**src/rtl/muldiv_pkg.sv**
```systemverilog
// Shared definitions for the RV32M multiply/divide engine.
//   - funct3 encodings of the eight M-extension operations
//   - M-extension funct7 value used by the decoder to raise start
//   - FSM state encoding shared by the engine and anything that probes it
package muldiv_pkg;

    localparam logic [2:0] OP_MUL    = 3'b000;
    localparam logic [2:0] OP_MULH   = 3'b001;
    localparam logic [2:0] OP_MULHSU = 3'b010;
    localparam logic [2:0] OP_MULHU  = 3'b011;
    localparam logic [2:0] OP_DIV    = 3'b100;
    localparam logic [2:0] OP_DIVU   = 3'b101;
    localparam logic [2:0] OP_REM    = 3'b110;
    localparam logic [2:0] OP_REMU   = 3'b111;

    localparam logic [6:0] FUNCT7_MULDIV = 7'b0000001;

    typedef enum logic [1:0] {
        IDLE = 2'd0,
        CALC = 2'd1,
        FIN  = 2'd2
    } muldiv_state_t;

endpackage

```
**src/rtl/muldiv_sign_fix.sv**
```systemverilog
// Final sign correction and result selection for the multiply/divide engine.
// Ports:
//   op      - latched funct3 of the running operation
//   sign_a  - rs1 was negative and treated as signed
//   sign_b  - rs2 was negative and treated as signed
//   acc     - unsigned magnitude accumulator: {hi, lo} product, or
//             {remainder, quotient} for divides
//   res     - corrected XLEN-bit result for the selected half/remainder
module muldiv_sign_fix
    import muldiv_pkg::*;
#(
    parameter int XLEN = 32
) (
    input  logic [2:0]        op,
    input  logic              sign_a,
    input  logic              sign_b,
    input  logic [2*XLEN-1:0] acc,
    output logic [XLEN-1:0]   res
);

    logic [2*XLEN-1:0] prod;
    logic [XLEN-1:0]   quot;
    logic [XLEN-1:0]   rem;

    always_comb begin
        // Product and quotient take the sign of a^b; remainder follows the dividend.
        prod = (sign_a ^ sign_b) ? -acc : acc;
        quot = (sign_a ^ sign_b) ? -acc[XLEN-1:0] : acc[XLEN-1:0];
        rem  = sign_a ? -acc[2*XLEN-1:XLEN] : acc[2*XLEN-1:XLEN];
        res  = '0;
        if (!op[2]) begin
            res = (op == OP_MUL) ? prod[XLEN-1:0] : prod[2*XLEN-1:XLEN];
        end else begin
            res = op[1] ? rem : quot;
        end
    end

endmodule

```
**src/rtl/ex_muldiv_unit.sv**
```systemverilog
// Iterative RV32M multiply/divide engine for the EX stage (radix-2, one bit
// per cycle, one operation at a time).
// Ports:
//   clk, rstn      - pipeline clock, asynchronous active-low reset
//   start          - EX holds an M-extension instruction this cycle
//   op             - funct3 (MUL..REMU)
//   sr1, sr2       - forwarded rs1/rs2 values
//   flush          - EX instruction squashed; aborts the operation
//   stall          - combinational hold request to the hazard unit
//   done           - one-cycle pulse, result valid
//   result         - registered result, held until the next accepted start
// Handshake: an operation is accepted when start=1, flush=0 in IDLE. stall
// stays high from the accept cycle through CALC, so the upstream stages keep
// start/op/sr1/sr2 stable; done rises in FIN with stall low, letting EX/MEM
// capture result in that cycle and ID/EX advance (start drops or a new op
// appears in the following cycle, which is accepted back-to-back).
module ex_muldiv_unit
    import muldiv_pkg::*;
#(
    parameter int XLEN = 32
) (
    input  logic            clk,
    input  logic            rstn,
    input  logic            start,
    input  logic [2:0]      op,
    input  logic [XLEN-1:0] sr1,
    input  logic [XLEN-1:0] sr2,
    input  logic            flush,
    output logic            stall,
    output logic            done,
    output logic [XLEN-1:0] result
);

    localparam int CNT_W = $clog2(XLEN) + 1;

    muldiv_state_t     state_q, state_d;
    logic [CNT_W-1:0]  count_q;
    logic [2:0]        op_q;
    logic              sign_a_q, sign_b_q;
    logic [XLEN-1:0]   opnd_q;          // multiplicand or divisor magnitude
    logic [2*XLEN-1:0] acc_q, acc_step;
    logic [XLEN-1:0]   result_q, result_prev_q;
    logic [XLEN-1:0]   fix_res, special_res;

    logic              accept, last_step;
    logic              signed_a, signed_b, sign_a, sign_b;
    logic              div_zero, div_ovf, special;
    logic [XLEN-1:0]   mag_a, mag_b;
    logic [XLEN:0]     mul_sum;
    logic [XLEN-1:0]   div_rem;
    logic              div_ge;

    // ---------------- operand decode at accept ----------------
    always_comb begin
        signed_a = 1'b0;
        signed_b = 1'b0;
        case (op)
            OP_MULH:   begin signed_a = 1'b1; signed_b = 1'b1; end
            OP_MULHSU: begin signed_a = 1'b1; signed_b = 1'b0; end
            OP_DIV:    begin signed_a = 1'b1; signed_b = 1'b1; end
            OP_REM:    begin signed_a = 1'b1; signed_b = 1'b1; end
            OP_MUL, OP_MULHU, OP_DIVU, OP_REMU: begin
                signed_a = 1'b0;
                signed_b = 1'b0;
            end
            default: ;
        endcase
        sign_a = signed_a & sr1[XLEN-1];
        sign_b = signed_b & sr2[XLEN-1];
        // Negating the most negative value yields the same bit pattern,
        // which read as unsigned is exactly its magnitude.
        mag_a  = sign_a ? -sr1 : sr1;
        mag_b  = sign_b ? -sr2 : sr2;

        div_zero = op[2] && (sr2 == '0);
        div_ovf  = ((op == OP_DIV) || (op == OP_REM)) &&
                   (sr1 == {1'b1, {(XLEN-1){1'b0}}}) && (sr2 == '1);
        special  = div_zero | div_ovf;
        if (op[1]) begin
            special_res = div_zero ? sr1 : '0;
        end else begin
            special_res = div_zero ? '1 : {1'b1, {(XLEN-1){1'b0}}};
        end
    end

    // ---------------- FSM ----------------
    always_ff @(posedge clk or negedge rstn) begin
        if (!rstn) begin
            state_q <= IDLE;
        end else begin
            state_q <= state_d;
        end
    end

    always_comb begin
        state_d   = state_q;
        accept    = 1'b0;
        last_step = 1'b0;
        case (state_q)
            IDLE: begin
                if (start && !flush) begin
                    accept  = 1'b1;
                    state_d = special ? FIN : CALC;
                end
            end
            CALC: begin
                if (count_q == CNT_W'(1)) begin
                    last_step = 1'b1;
                    state_d   = FIN;
                end
            end
            FIN:     state_d = IDLE;
            default: state_d = IDLE;
        endcase
        if (flush) begin
            state_d   = IDLE;
            last_step = 1'b0;
        end
    end

    // ---------------- one iteration ----------------
    always_comb begin
        // Multiply: add multiplicand to the high half when the current
        // multiplier bit (acc LSB) is set, then shift the whole thing right.
        mul_sum = {1'b0, acc_q[2*XLEN-1:XLEN]} + (acc_q[0] ? {1'b0, opnd_q} : '0);
        // Divide: shift left, trial-subtract the divisor from the widened
        // partial remainder; the kept difference always fits XLEN bits.
        div_ge  = acc_q[2*XLEN-1:XLEN-1] >= {1'b0, opnd_q};
        div_rem = acc_q[2*XLEN-2:XLEN-1] - opnd_q;
        if (op_q[2]) begin
            acc_step = div_ge ? {div_rem, acc_q[XLEN-2:0], 1'b1}
                              : {acc_q[2*XLEN-2:0], 1'b0};
        end else begin
            acc_step = {mul_sum, acc_q[XLEN-1:1]};
        end
    end

    // The corrected result is formed from the final iteration's value so that
    // it is already registered in the FIN cycle when done is high.
    muldiv_sign_fix #(.XLEN(XLEN)) u_sign_fix (
        .op     (op_q),
        .sign_a (sign_a_q),
        .sign_b (sign_b_q),
        .acc    (acc_step),
        .res    (fix_res)
    );

    // ---------------- datapath registers ----------------
    always_ff @(posedge clk or negedge rstn) begin
        if (!rstn) begin
            count_q       <= '0;
            op_q          <= '0;
            sign_a_q      <= 1'b0;
            sign_b_q      <= 1'b0;
            opnd_q        <= '0;
            acc_q         <= '0;
            result_q      <= '0;
            result_prev_q <= '0;
        end else begin
            if (accept) begin
                op_q     <= op;
                sign_a_q <= sign_a;
                sign_b_q <= sign_b;
                count_q  <= CNT_W'(XLEN);
                if (op[2]) begin
                    opnd_q <= mag_b;
                    acc_q  <= {{XLEN{1'b0}}, mag_a};
                end else begin
                    opnd_q <= mag_a;
                    acc_q  <= {{XLEN{1'b0}}, mag_b};
                end
                if (special) begin
                    result_prev_q <= result_q;
                    result_q      <= special_res;
                end
            end else if (state_q == CALC && !flush) begin
                acc_q   <= acc_step;
                count_q <= count_q - CNT_W'(1);
            end
            if (last_step) begin
                result_prev_q <= result_q;
                result_q      <= fix_res;
            end
            // A squash in FIN discards the just-loaded value.
            if (state_q == FIN && flush) begin
                result_q <= result_prev_q;
            end
        end
    end

    assign stall  = ((state_q == IDLE) && start && !flush) || (state_q == CALC);
    assign done   = (state_q == FIN) && !flush;
    assign result = result_q;

endmodule

```
**config.mk**
```make
export PLATFORM = ihp-sg13g2
export DESIGN_NAME = ex_muldiv_unit
export DESIGN_NICKNAME = d
export VERILOG_FILES = /design/src/rtl/muldiv_pkg.sv /design/src/rtl/muldiv_sign_fix.sv /design/src/rtl/ex_muldiv_unit.sv
export SDC_FILE = /design/constraint.sdc
export NUM_CORES = 1
export LEC_CHECK = 0
export ABC_CLOCK_PERIOD_IN_PS = 3720
export BUFFER_PORTS_ARGS = -buffer_cell sg13g2_buf_2
export CAP_MARGIN = 20
export CORE_MARGIN = 20
export CORE_UTILIZATION = 35
export CTS_CLUSTER_DIAMETER = 200
export DETAILED_ROUTE_END_ITERATION = 7
export RECOVER_POWER = 50
export SETUP_SLACK_MARGIN = 0.02
export SYNTH_ARGS = -nofsm -noshare
export SYNTH_HDL_FRONTEND = slang
export SYNTH_SLANG_ARGS = --single-unit
```
**constraint.sdc**
```tcl
create_clock -name clk -period 3.72 [get_ports clk]
set_input_delay 0 -clock clk [delete_from_list [all_inputs] [get_ports clk]]
set_output_delay 0 -clock clk [all_outputs]
set_load 0.01 [all_outputs]
```
==> results.txt, run 1 <==
Initial DRC count: 1,860
Minimum clock period: 3.534 ns
Leakage power: 3901 nW
Power per cell area: 359.9 nW/um^2
Vias: 21,300
Peak VDD IR: 0.007950 V
HPWL Detailed: 84,920 um
Syn_nets: 2,926
CP peak stage delay: 0.30 ns
First-pass GRT wire length: 148,900 um
Clock share of power: 0.198
Critical path depth in cells: 21
Seq/Total Area, Yosys: 0.2436
Total gr overflow: 0
Worst Path Max Fanout: 8
Setup crit start: acc_q[0]
Yosys cell types: 34
Final period util: 0.9499
Class of the most critical setup path: reg2reg
Mapped Area: 34,800 um^2
Crit path max-delay family: compound AO/OA/AOI/OAI gates
Clk sinks: 173
Final Hold Vio Count: 0
Share of layout cells above drive strength 1: 0.05120
I/O pins: 105
Reg power frac: 0.277
Critical R2R Launch: acc_q[0]
Num CTS Buffers: 49
Initial antenna violation count: 0
Core area: 97,600 um^2
Syn. warnings: 1
Worst setup path endpoint: result[31]
Fin Setup TNS: 0 ns
Slew HR: 0.8286
Cell mode on critical path: o21ai_1
Routed vias/inst: 7.128
Cells after Synth: 2,855
Max-fanout violation count: 1
Post-route DRC: 0
Final setup vio count: 0
CP max stage cell: dfrbpq_1
N_diodes: 0
Data required time of the critical path: 3.89 ns
R2R setup slack: 0.19 ns
CTS HTree Levels: 5
Site Rows: 82
R2r endpoint: result[31]
Sw power: 5.766 mW
Area Growth Syn to Fin: 8.353%
Worst-Margin Slew: 0.4298 ns
Tap cells: 0
Switch share: 0.4249
Initial core utilization: 0.3566
Violated checks: max-fanout violations
Routed Antenna Nets: 0
Largest net degree at the start of global routing: 17
Syn Area/Cell: 12.19 um^2
Port Buf Inserts: 104
Critical-path cell list: buf_1 -> a21oi_1 -> or4_1 -> nor4_1 -> a221oi_1 -> buf_2 -> o21ai_1 -> buf_1 -> nand2_1 -> a221oi_1 -> buf_1 -> nand2_1 -> o21ai_1 -> xnor2_1 -> nand2_1 -> and3_1 -> nor4_1 -> a21oi_1 -> xnor2_1 -> o21ai_1 -> o21ai_1
Power Internal: 7.799 mW
Pre-Repair DR Iteration Count: 5
Clock buffer depth: 3
Vias in the first global route: 20,290
Reg2reg path depth: 21
Clock-pin slew on the worst setup and hold paths: 0.03 ns
Die area: 126,300 um^2
Max Cap Violations: 0
GRT Total Usage: 0.1022
Wire per inst: 34.08 um
Combinational share of power: 0.525
Nets: 3,048
CP arrival: 3.70 ns
Latest clock arrival within the worst-skew pair: 0.31 ns
Total Power: 13.57 mW
Root Driver: buf_16
CP Buf/Inv Count: 4
Layout Skew: 0.01514 ns
Post-synthesis register bit count: 173
CP startpoint kind: flop
Type of the most critical hold path: in2reg
Crit path capture type: flop
Final wirelength: 101,800 um
Fin. max-slew vios: 0
Max Clock Freq: 0.2830 GHz
CTS tree: done
Die W: 355.3 um
Status: finished, violations left
Die Y: 355.3 um
Gp weighted congestion: 0.5723
[power groups by stage]
stage / sequential [mW] / combinational (mW) / clock [mW]
2_1_floorplan: 3.49 / 5.21 / 0
3_3_place_gp: 3.75 / 6.86 / 0
3_5_place_dp: 3.76 / 6.85 / 0
4_1_cts: 3.74 / 6.91 / 2.69
5_1_grt: 3.81 / 7.70 / 2.78
6_report: 3.75 / 7.12 / 2.69
[Yosys cell counts]
library cell    n  area share
o21ai_1       351       0.092
nand2_1       329       0.069
buf_1         307       0.064
a21oi_1       196       0.051
nor2_1        190       0.040
dfrbpq_1      173        0.24
xnor2_1       148       0.062
mux2_1        130       0.068
inv_1         104       0.016
nand3_1        83       0.022
nor3_1         83       0.022
a221oi_1       77       0.032
and2_1         74       0.019
nand2b_1       71       0.019
xor2_1         66       0.028
buf_2          59       0.015
a22oi_1        58       0.018
nor2b_1        57       0.015
a21o_1         53       0.019
nand4_1        42       0.013
nor4_1         39       0.012
or2_1          33      0.0086
or4_1          22      0.0092
nand3b_1       21      0.0077
or3_1          21      0.0077
and3_1         20      0.0073
buf_4          16      0.0067
and4_1         15      0.0063
nor4_2          5      0.0031
nor2_2          4      0.0013
buf_8           3      0.0020
a21oi_2         2     0.00083
nor3_2          2     0.00094
inv_8           1     0.00052
[stage by stage]
stage	setup slack (ns)	hold slack (ns)	utilization	area, um^2	instances
2_1_floorplan	0.7231	0.09557	-	34800	2855
6_report	0.1864	0.07147	0.3863	37710	2988
4_1_cts	0.03427	0.003838	0.3854	37610	2972
3_5_place_dp	0.03506	0.1951	0.3587	35010	2891
3_3_place_gp	0.05563	0.1904	0.3587	35010	2891
5_1_grt	-0.01215	0.02603	0.3863	37710	2988
[worst min path at each step]
stage	startpoint	to	slack (ns)	depth (start not counted)
finish	sr1[28]	state_q[0]	0.07	5
global route	sr2[8]	acc_q[8]	0.03	4
CTS	sr1[28]	state_q[0]	0.004	5
detailed placement	flush	done	0.20	3
global placement	flush	done	0.19	3
floorplan	rstn	acc_q[0]	0.1	0
[sequential cells by signal (all words and copies together) (netlist names), 2 cells and up]
| signal | flops |
|---|---|
| state_q | 2 |
| result | 32 |
| opnd_q | 32 |
| acc_q | 64 |
| count_q | 6 |
| result_prev_q | 32 |
| op_q | 3 |
[cells by family after synthesis]
logic type / synth area share
buffers and inverters: 0.1049
XOR/XNOR: 0.08927
flip-flops: 0.2436
multiplexers: 0.06778
AND/OR/NAND/NOR: 0.2815
AO/OA/AOI/OAI: 0.2130
[routing by layer]
| layer | routed length, um | track usage | part of all wire | up-vias |
|---|---|---|---|---|
| Metal1 | - | - | - | 10140 |
| Metal2 | 46600 | 0.2391 | 0.46 | 10070 |
| Metal3 | 47220 | 0.1731 | 0.46 | 1047 |
| Metal4 | 7567 | 0.002958 | 0.074 | 40 |
| Metal5 | 432 | 0 | 0.0042 | - |
[cell type report]
| class | instances | area, um^2 |
|---|---|---|
| clock buffer | 49 | 2223 |
| clock inverter | 13 | 70.76 |
| fill | 6407 | 59890 |
| inverter | 105 | 584.2 |
| multi-input combinational | 2192 | 22690 |
| sequential | 173 | 8475 |
| timing repair buffer | 456 | 3663 |
[worst reg2reg max path, stage by stage, from the launching register on]
cell      delay [ns]
dfrbpq_1        0.30
buf_1           0.21
a21oi_1         0.12
or4_1           0.23
nor4_1          0.13
a221oi_1        0.12
buf_2           0.13
o21ai_1         0.11
buf_1           0.21
nand2_1         0.14
a221oi_1        0.24
buf_1           0.15
nand2_1         0.07
o21ai_1         0.20
xnor2_1         0.14
nand2_1         0.09
and3_1          0.15
nor4_1          0.26
a21oi_1         0.13
xnor2_1         0.11
o21ai_1         0.11
o21ai_1         0.06
[timing repair]
| item | in CTS | in global routing |
|---|---|---|
| resized for setup | 0 | 5 |
| hold endpoints to repair | 19 | 0 |
| setup buffers | 0 | 16 |
| setup endpoints to repair | 0 | 18 |
| hold buffers | 19 | 0 |
[layout by cell type (no fill, tap or decap), types with 83 or more instances in the layout]
cell / n
o21ai_1: 351
buf_1: 351
nand2_1: 329
a21oi_1: 196
nor2_1: 188
dfrbpq_1: 173
xnor2_1: 148
mux2_1: 130
inv_1: 117
nand3_1: 83
buf_2: 83
(Power assumes the default switching activity.)
==> run 2, diff against run 1 <==
--- a/config.mk
+++ b/config.mk
@@ -6,12 +6,12 @@
 export NUM_CORES = 1
 export LEC_CHECK = 0
 export ABC_CLOCK_PERIOD_IN_PS = 3720
-export BUFFER_PORTS_ARGS = -buffer_cell sg13g2_buf_2
 export CAP_MARGIN = 20
 export CORE_MARGIN = 20
 export CORE_UTILIZATION = 35
 export CTS_CLUSTER_DIAMETER = 200
 export DETAILED_ROUTE_END_ITERATION = 7
+export DONT_BUFFER_PORTS = 1
 export RECOVER_POWER = 50
 export SETUP_SLACK_MARGIN = 0.02
 export SYNTH_ARGS = -nofsm -noshare
==> run 2 against run 1 <==
Compared with the run above:
- the flow finishes with violations (negative hold slack, max-fanout violations)
- non-clock buffer count decreased by 63
- setup slack improved by 0.011 ns
- sequential cell count unchanged
- final cell count decreased by 2.1%
- register-to-register slack about the same
- sequential share of layout area increased by 0.12 points
==> results.txt, run 2 (same netlist as run 1, synthesis figures left out) <==
Status: finished, violations left
Violated checks: negative hold slack, max-fanout violations
Port Buf Inserts: 0
Peak VDD IR: 0.01038 V
Initial antenna violation count: 0
GR peak layer: Metal2
Worst Path Max Fanout: 8
Crit path capture type: flop
Clk sinks: 173
Share of layout cells above drive strength 1: 0.02940
Largest net degree at the start of global routing: 174
Routed vias/inst: 7.262
Root Driver: buf_16
Gp weighted congestion: 0.5585
Top reg by flops: acc_q
First-pass GRT wire length: 149,400 um
Initial DRC count: 1,674
Final Hold Vio Count: 101
Site Rows: 82
HPWL Detailed: 82,880 um
R2r endpoint: result[30]
Max Cap Violations: 0
Final wirelength: 104,000 um
Non-filler cells, final: 2,925
CP startpoint kind: flop
Critical-path cell list: buf_2 -> buf_1 -> buf_2 -> nand2_1 -> xnor2_1 -> nand4_1 -> buf_4 -> buf_1 -> nor3_1 -> a21oi_1 -> xor2_1 -> nor2_1 -> nor3_1 -> a221oi_1 -> nand4_1 -> or3_1 -> or3_1 -> nor3_1 -> nor2_1 -> xor2_1 -> a221oi_1 -> a22oi_1
Final setup vio count: 0
Layout Skew: 0.008062 ns
Initial core utilization: 0.3566
Max Clock Freq: 0.2839 GHz
Clock-pin slew on the worst setup and hold paths: 0.03 ns
Nets: 2,985
Post-Place Cell Area: 33,980 um^2
Most frequent cells in the layout: o21ai_1 (351), nand2_1 (329), buf_1 (311)
Total gr overflow: 0
Power per cell area: 362.1 nW/um^2
Die Y: 355.3 um
Metal3 Use GR: 0.1763
GRT Total Usage: 0.1030
Dpl cells: 2,776
Wire per inst: 35.54 um
Clock buffer depth: 3
Reg2reg path depth: 22
Area Growth Syn to Fin: 7.800%
Post-route cell area: 37,510 um^2
Cell mode on critical path: nor3_1
Metal2 Resource Use GR: 0.2337
Vias: 21,240
CTS HTree Levels: 5
Critical R2R Launch: acc_q[0]
Post-route DRC: 0
Die area: 126,300 um^2
Final period util: 0.9468
I/O pins: 105
Latest clock arrival within the worst-skew pair: 0.30 ns
Class of the most critical setup path: reg2reg
Hold slack: -0.1098 ns
CP arrival: 3.69 ns
Fin. max-slew vios: 0
Data required time of the critical path: 3.89 ns
CP peak stage delay: 0.28 ns
Routed Antenna Nets: 0
Tap cells: 0
RSZ-0062 raised after global routing: false
Grt Metal4 use: 0.006115
Num CTS Buffers: 49
Slew HR: 0.8245
Post-layout util: 0.3844
CP max stage cell: nand4_1
CTS tree: done
Leakage power: 3942 nW
Die W: 355.3 um
Minimum clock period: 3.522 ns
Vias in the first global route: 20,000
N_diodes: 0
Worst-Margin Slew: 0.4401 ns
Fill count: 6,275
Max-fanout violation count: 1
Pre-Repair DR Iteration Count: 7
Type of the most critical hold path: in2async
Core area: 97,600 um^2
Number of flip-flops in the largest register: 64
Commonest non-fill, non-tap cell in the layout: o21ai_1
R2R setup slack: 0.20 ns
[run 2: routing by layer]
| metal | vias up | wire length, um |
|---|---|---|
| Metal1 | 9999 | - |
| Metal5 | - | 649 |
| Metal2 | 10190 | 46390 |
| Metal4 | 44 | 7539 |
| Metal3 | 1005 | 49380 |
[run 2: what timing repair did]
item / CTS / global route
setup buffers: 2 / 16
gates cloned: 0 / 0
gates resized for setup: 0 / 4
pin swaps: 1 / 8
endpoints found under the setup margin: 3 / 10
hold endpoints to repair: 74 / 0
hold buffers: 62 / 0
[run 2: cell type report]
cell class                      count  area (um^2)  share of cell area
Inverter                          105        584.2             0.01557
Clock buffer                       49         2223             0.05925
Sequential cell                   173         8477              0.2260
Clock inverter                     13        70.76            0.001886
Multi-Input combinational cell   2192        22690              0.6048
Timing Repair Buffer              393         3473             0.09257
[run 2: stage by stage]
stage,TNS [ns],setup slack [ns],power (mW)
floorplan,0,0.7231,8.702
global placement,-0.05435,-0.05435,10.55
detailed placement,-0.01756,-0.01756,10.53
CTS,0,0.05495,13.31
global route,0,0.01252,14.24
finish,0,0.1978,13.58
[run 2: report_power, final]
group | total (mW) | switching [mW] | internal [mW]
Combinational | 7.06 | 4.50 | 2.56
Sequential | 3.82 | 0.495 | 3.32
Clock | 2.71 | 0.784 | 1.92
[run 2: how the worst max path moves through the flow]
stage | endpoint | slack, ns | startpoint | cells past startpoint
4_1_cts | result[30] | 0.05 | acc_q[0] | 21
2_1_floorplan | result[31] | 0.72 | acc_q[43] | 27
3_5_place_dp | result[30] | -0.02 | acc_q[0] | 20
3_3_place_gp | result[30] | -0.05 | acc_q[0] | 20
6_report | result[30] | 0.20 | acc_q[0] | 22
5_1_grt | result[29] | 0.01 | opnd_q[17] | 21
[run 2: critical path: cells and delay by family, from the launching register on]
family	cells	cell delay, ns
buf+inv	5	0.74
compound gates	4	0.56
xor+xnor	3	0.40
flops	1	0.26
simple gates	10	1.44
==> run 3, diff against run 2 <==
--- a/config.mk
+++ b/config.mk
@@ -7,11 +7,14 @@
 export LEC_CHECK = 0
 export ABC_CLOCK_PERIOD_IN_PS = 3720
 export CAP_MARGIN = 20
+export CELL_PAD_IN_SITES_DETAIL_PLACEMENT = 1
+export CELL_PAD_IN_SITES_GLOBAL_PLACEMENT = 1
 export CORE_MARGIN = 20
 export CORE_UTILIZATION = 35
 export CTS_CLUSTER_DIAMETER = 200
 export DETAILED_ROUTE_END_ITERATION = 7
 export DONT_BUFFER_PORTS = 1
+export PLACE_DENSITY_LB_ADDON = 0.1
 export RECOVER_POWER = 50
 export SETUP_SLACK_MARGIN = 0.02
 export SYNTH_ARGS = -nofsm -noshare
==> run 3 against run 2 <==
Compared with the run above:
- the flow still finishes with violations (negative hold slack, max-fanout violations)
- first-iteration DRC count fell by 15%
- sequential share of layout area fell by 0.21 points
- sequential cell count did not move
- wire length rose by 17%
- clock skew rose by 0.023 ns
- critical endpoint is now result[31]
==> results.txt, run 3 (same netlist as run 1, synthesis figures left out) <==
Status: finished, violations left
Violated checks: negative hold slack, max-fanout violations
Layout Skew: 0.03144 ns
Final setup vio count: 0
Commonest non-fill, non-tap cell in the layout: o21ai_1
Share of layout cells above drive strength 1: 0.03287
Top reg by flops: acc_q
Wire per inst: 41.19 um
Metal3 Use GR: 0.1969
Setup ws final: 0.1102 ns
Data required time of the critical path: 3.91 ns
Worst Path Max Fanout: 8
Nets: 3,011
Post-route DRC: 0
Clock-pin slew on the worst setup and hold paths: 0.02 ns
Pre-Repair DR Iteration Count: 4
Vias in the first global route: 21,440
HPWL Detailed: 99,550 um
CTS tree: done
N_diodes: 0
Register area: 8475 um^2
Power per cell area: 370.4 nW/um^2
Class of the most critical setup path: reg2reg
Largest net degree at the start of global routing: 159
Post-place setup slack: -0.1278 ns
Root Driver: buf_16
Minimum clock period: 3.610 ns
Max Cap Violations: 0
GR peak layer: Metal2
Final period util: 0.9704
Port Buf Inserts: 0
Fill count: 7,216
Most frequent cells in the layout: o21ai_1 (351), nand2_1 (329), buf_1 (322)
Core area: 97,600 um^2
Max-fanout violation count: 1
Slew HR: 0.7404
Die W: 355.3 um
Die area: 126,300 um^2
Grt Metal4 use: 0.005052
CTS HTree Levels: 5
Area Growth Syn to Fin: 8.801%
Initial DRC count: 1,419
Routed Antenna Nets: 0
Clock buffer depth: 3
Metal2 Resource Use GR: 0.2950
Latest clock arrival within the worst-skew pair: 0.32 ns
GRT Total Usage: 0.1218
Max Clock Freq: 0.2770 GHz
Area of the multi-input gates: 22,720 um^2
Leakage power: 3657 nW
Critical R2R Launch: acc_q[45]
Peak VDD IR: 0.009908 V
Routed vias/inst: 7.182
Post-route cell area: 37,860 um^2
RSZ-0062 raised after global routing: true
Vias: 21,200
Crit path capture type: flop
CP arrival: 3.80 ns
R2R setup slack: 0.11 ns
Num CTS Buffers: 49
R2r endpoint: result[31]
Tap cells: 0
Fin. max-slew vios: 0
First-pass GRT wire length: 173,200 um
Number of flip-flops in the largest register: 64
Clk sinks: 173
Total gr overflow: 0
Die Y: 355.3 um
I/O pins: 105
Initial antenna violation count: 0
Reg2reg path depth: 19
Post-Place Cell Area: 34,070 um^2
CP startpoint kind: flop
Initial core utilization: 0.3566
Final Hold Vio Count: 10
Site Rows: 82
Worst-Margin Slew: 0.6509 ns
Hold slack: -0.08212 ns
Type of the most critical hold path: in2async
Gp weighted congestion: 0.5524
Final wirelength: 121,600 um
run 3: cell types whose count changed in the layout (fill, tap and decap cells not counted), sizes merged:
cell	before	now
buf	380	396
dlygate4sd3	62	72
run 3: repair_timing:
item,4_1_cts,5_1_grt
hold buffers,61,11
setup buffers,3,18
resized for setup,0,12
setup endpoints to repair,3,21
pin swaps,2,15
endpoints found under the hold margin,86,12
run 3: worst max-delay path: stages (launching register included):
cell,delay (ns)
dfrbpq_1,0.31
xor2_1,0.23
or4_1,0.16
nand2b_1,0.06
a221oi_1,0.27
and3_1,0.20
a221oi_1,0.18
o21ai_1,0.18
buf_2,0.17
o21ai_1,0.13
a221oi_1,0.25
buf_1,0.14
and4_1,0.23
and4_1,0.18
nand3_1,0.17
nor4_1,0.22
a21oi_1,0.13
xnor2_1,0.12
o21ai_1,0.12
o21ai_1,0.06
run 3: area by class of cell:
class,instances,share of cell area
multi-input cells,2192,0.6000
inverters,105,0.01548
clock inverters,13,0.001869
clock buffers,49,0.05870
repair buffers,419,0.1001
flip-flops and latches,173,0.2238
run 3: metal layers:
| metal | share of wire | routed length (um) |
|---|---|---|
| Metal2 | 0.50 | 60880 |
| Metal3 | 0.45 | 54920 |
| Metal4 | 0.047 | 5722 |
| Metal5 | 0.00029 | 35 |
run 3: how the worst max path moves through the flow:
stage,startpoint,to,slack [ns]
finish,acc_q[45],result[31],0.11
global placement,acc_q[45],result[31],0.05
global route,opnd_q[25],result[30],-0.04
floorplan,acc_q[43],result[31],0.72
detailed placement,acc_q[45],result[30],-0.13
CTS,acc_q[45],result[30],0.11
run 3: power breakdown:
part           switching (mW)  total (mW)  internal [mW]
clock network           0.788        2.71           1.92
registers               0.521        3.85           3.33
logic                    4.79        7.46           2.68
total                    6.09        14.0           7.93
run 3: stage by stage:
step | TNS [ns] | utilization | hold WS [ns] | cells | power, mW
4_1_cts | 0 | 0.3831 | 0.002682 | 2913 | 13.85
6_report | 0 | 0.3879 | -0.08212 | 2951 | 14.03
3_5_place_dp | -0.2678 | 0.3491 | 0.04783 | 2787 | 11.02
5_1_grt | -0.04631 | 0.3879 | 0.002533 | 2951 | 14.92
3_3_place_gp | 0 | 0.3491 | 0.05021 | 2787 | 10.93
2_1_floorplan | 0 | - | 0.09557 | 2855 | 8.702
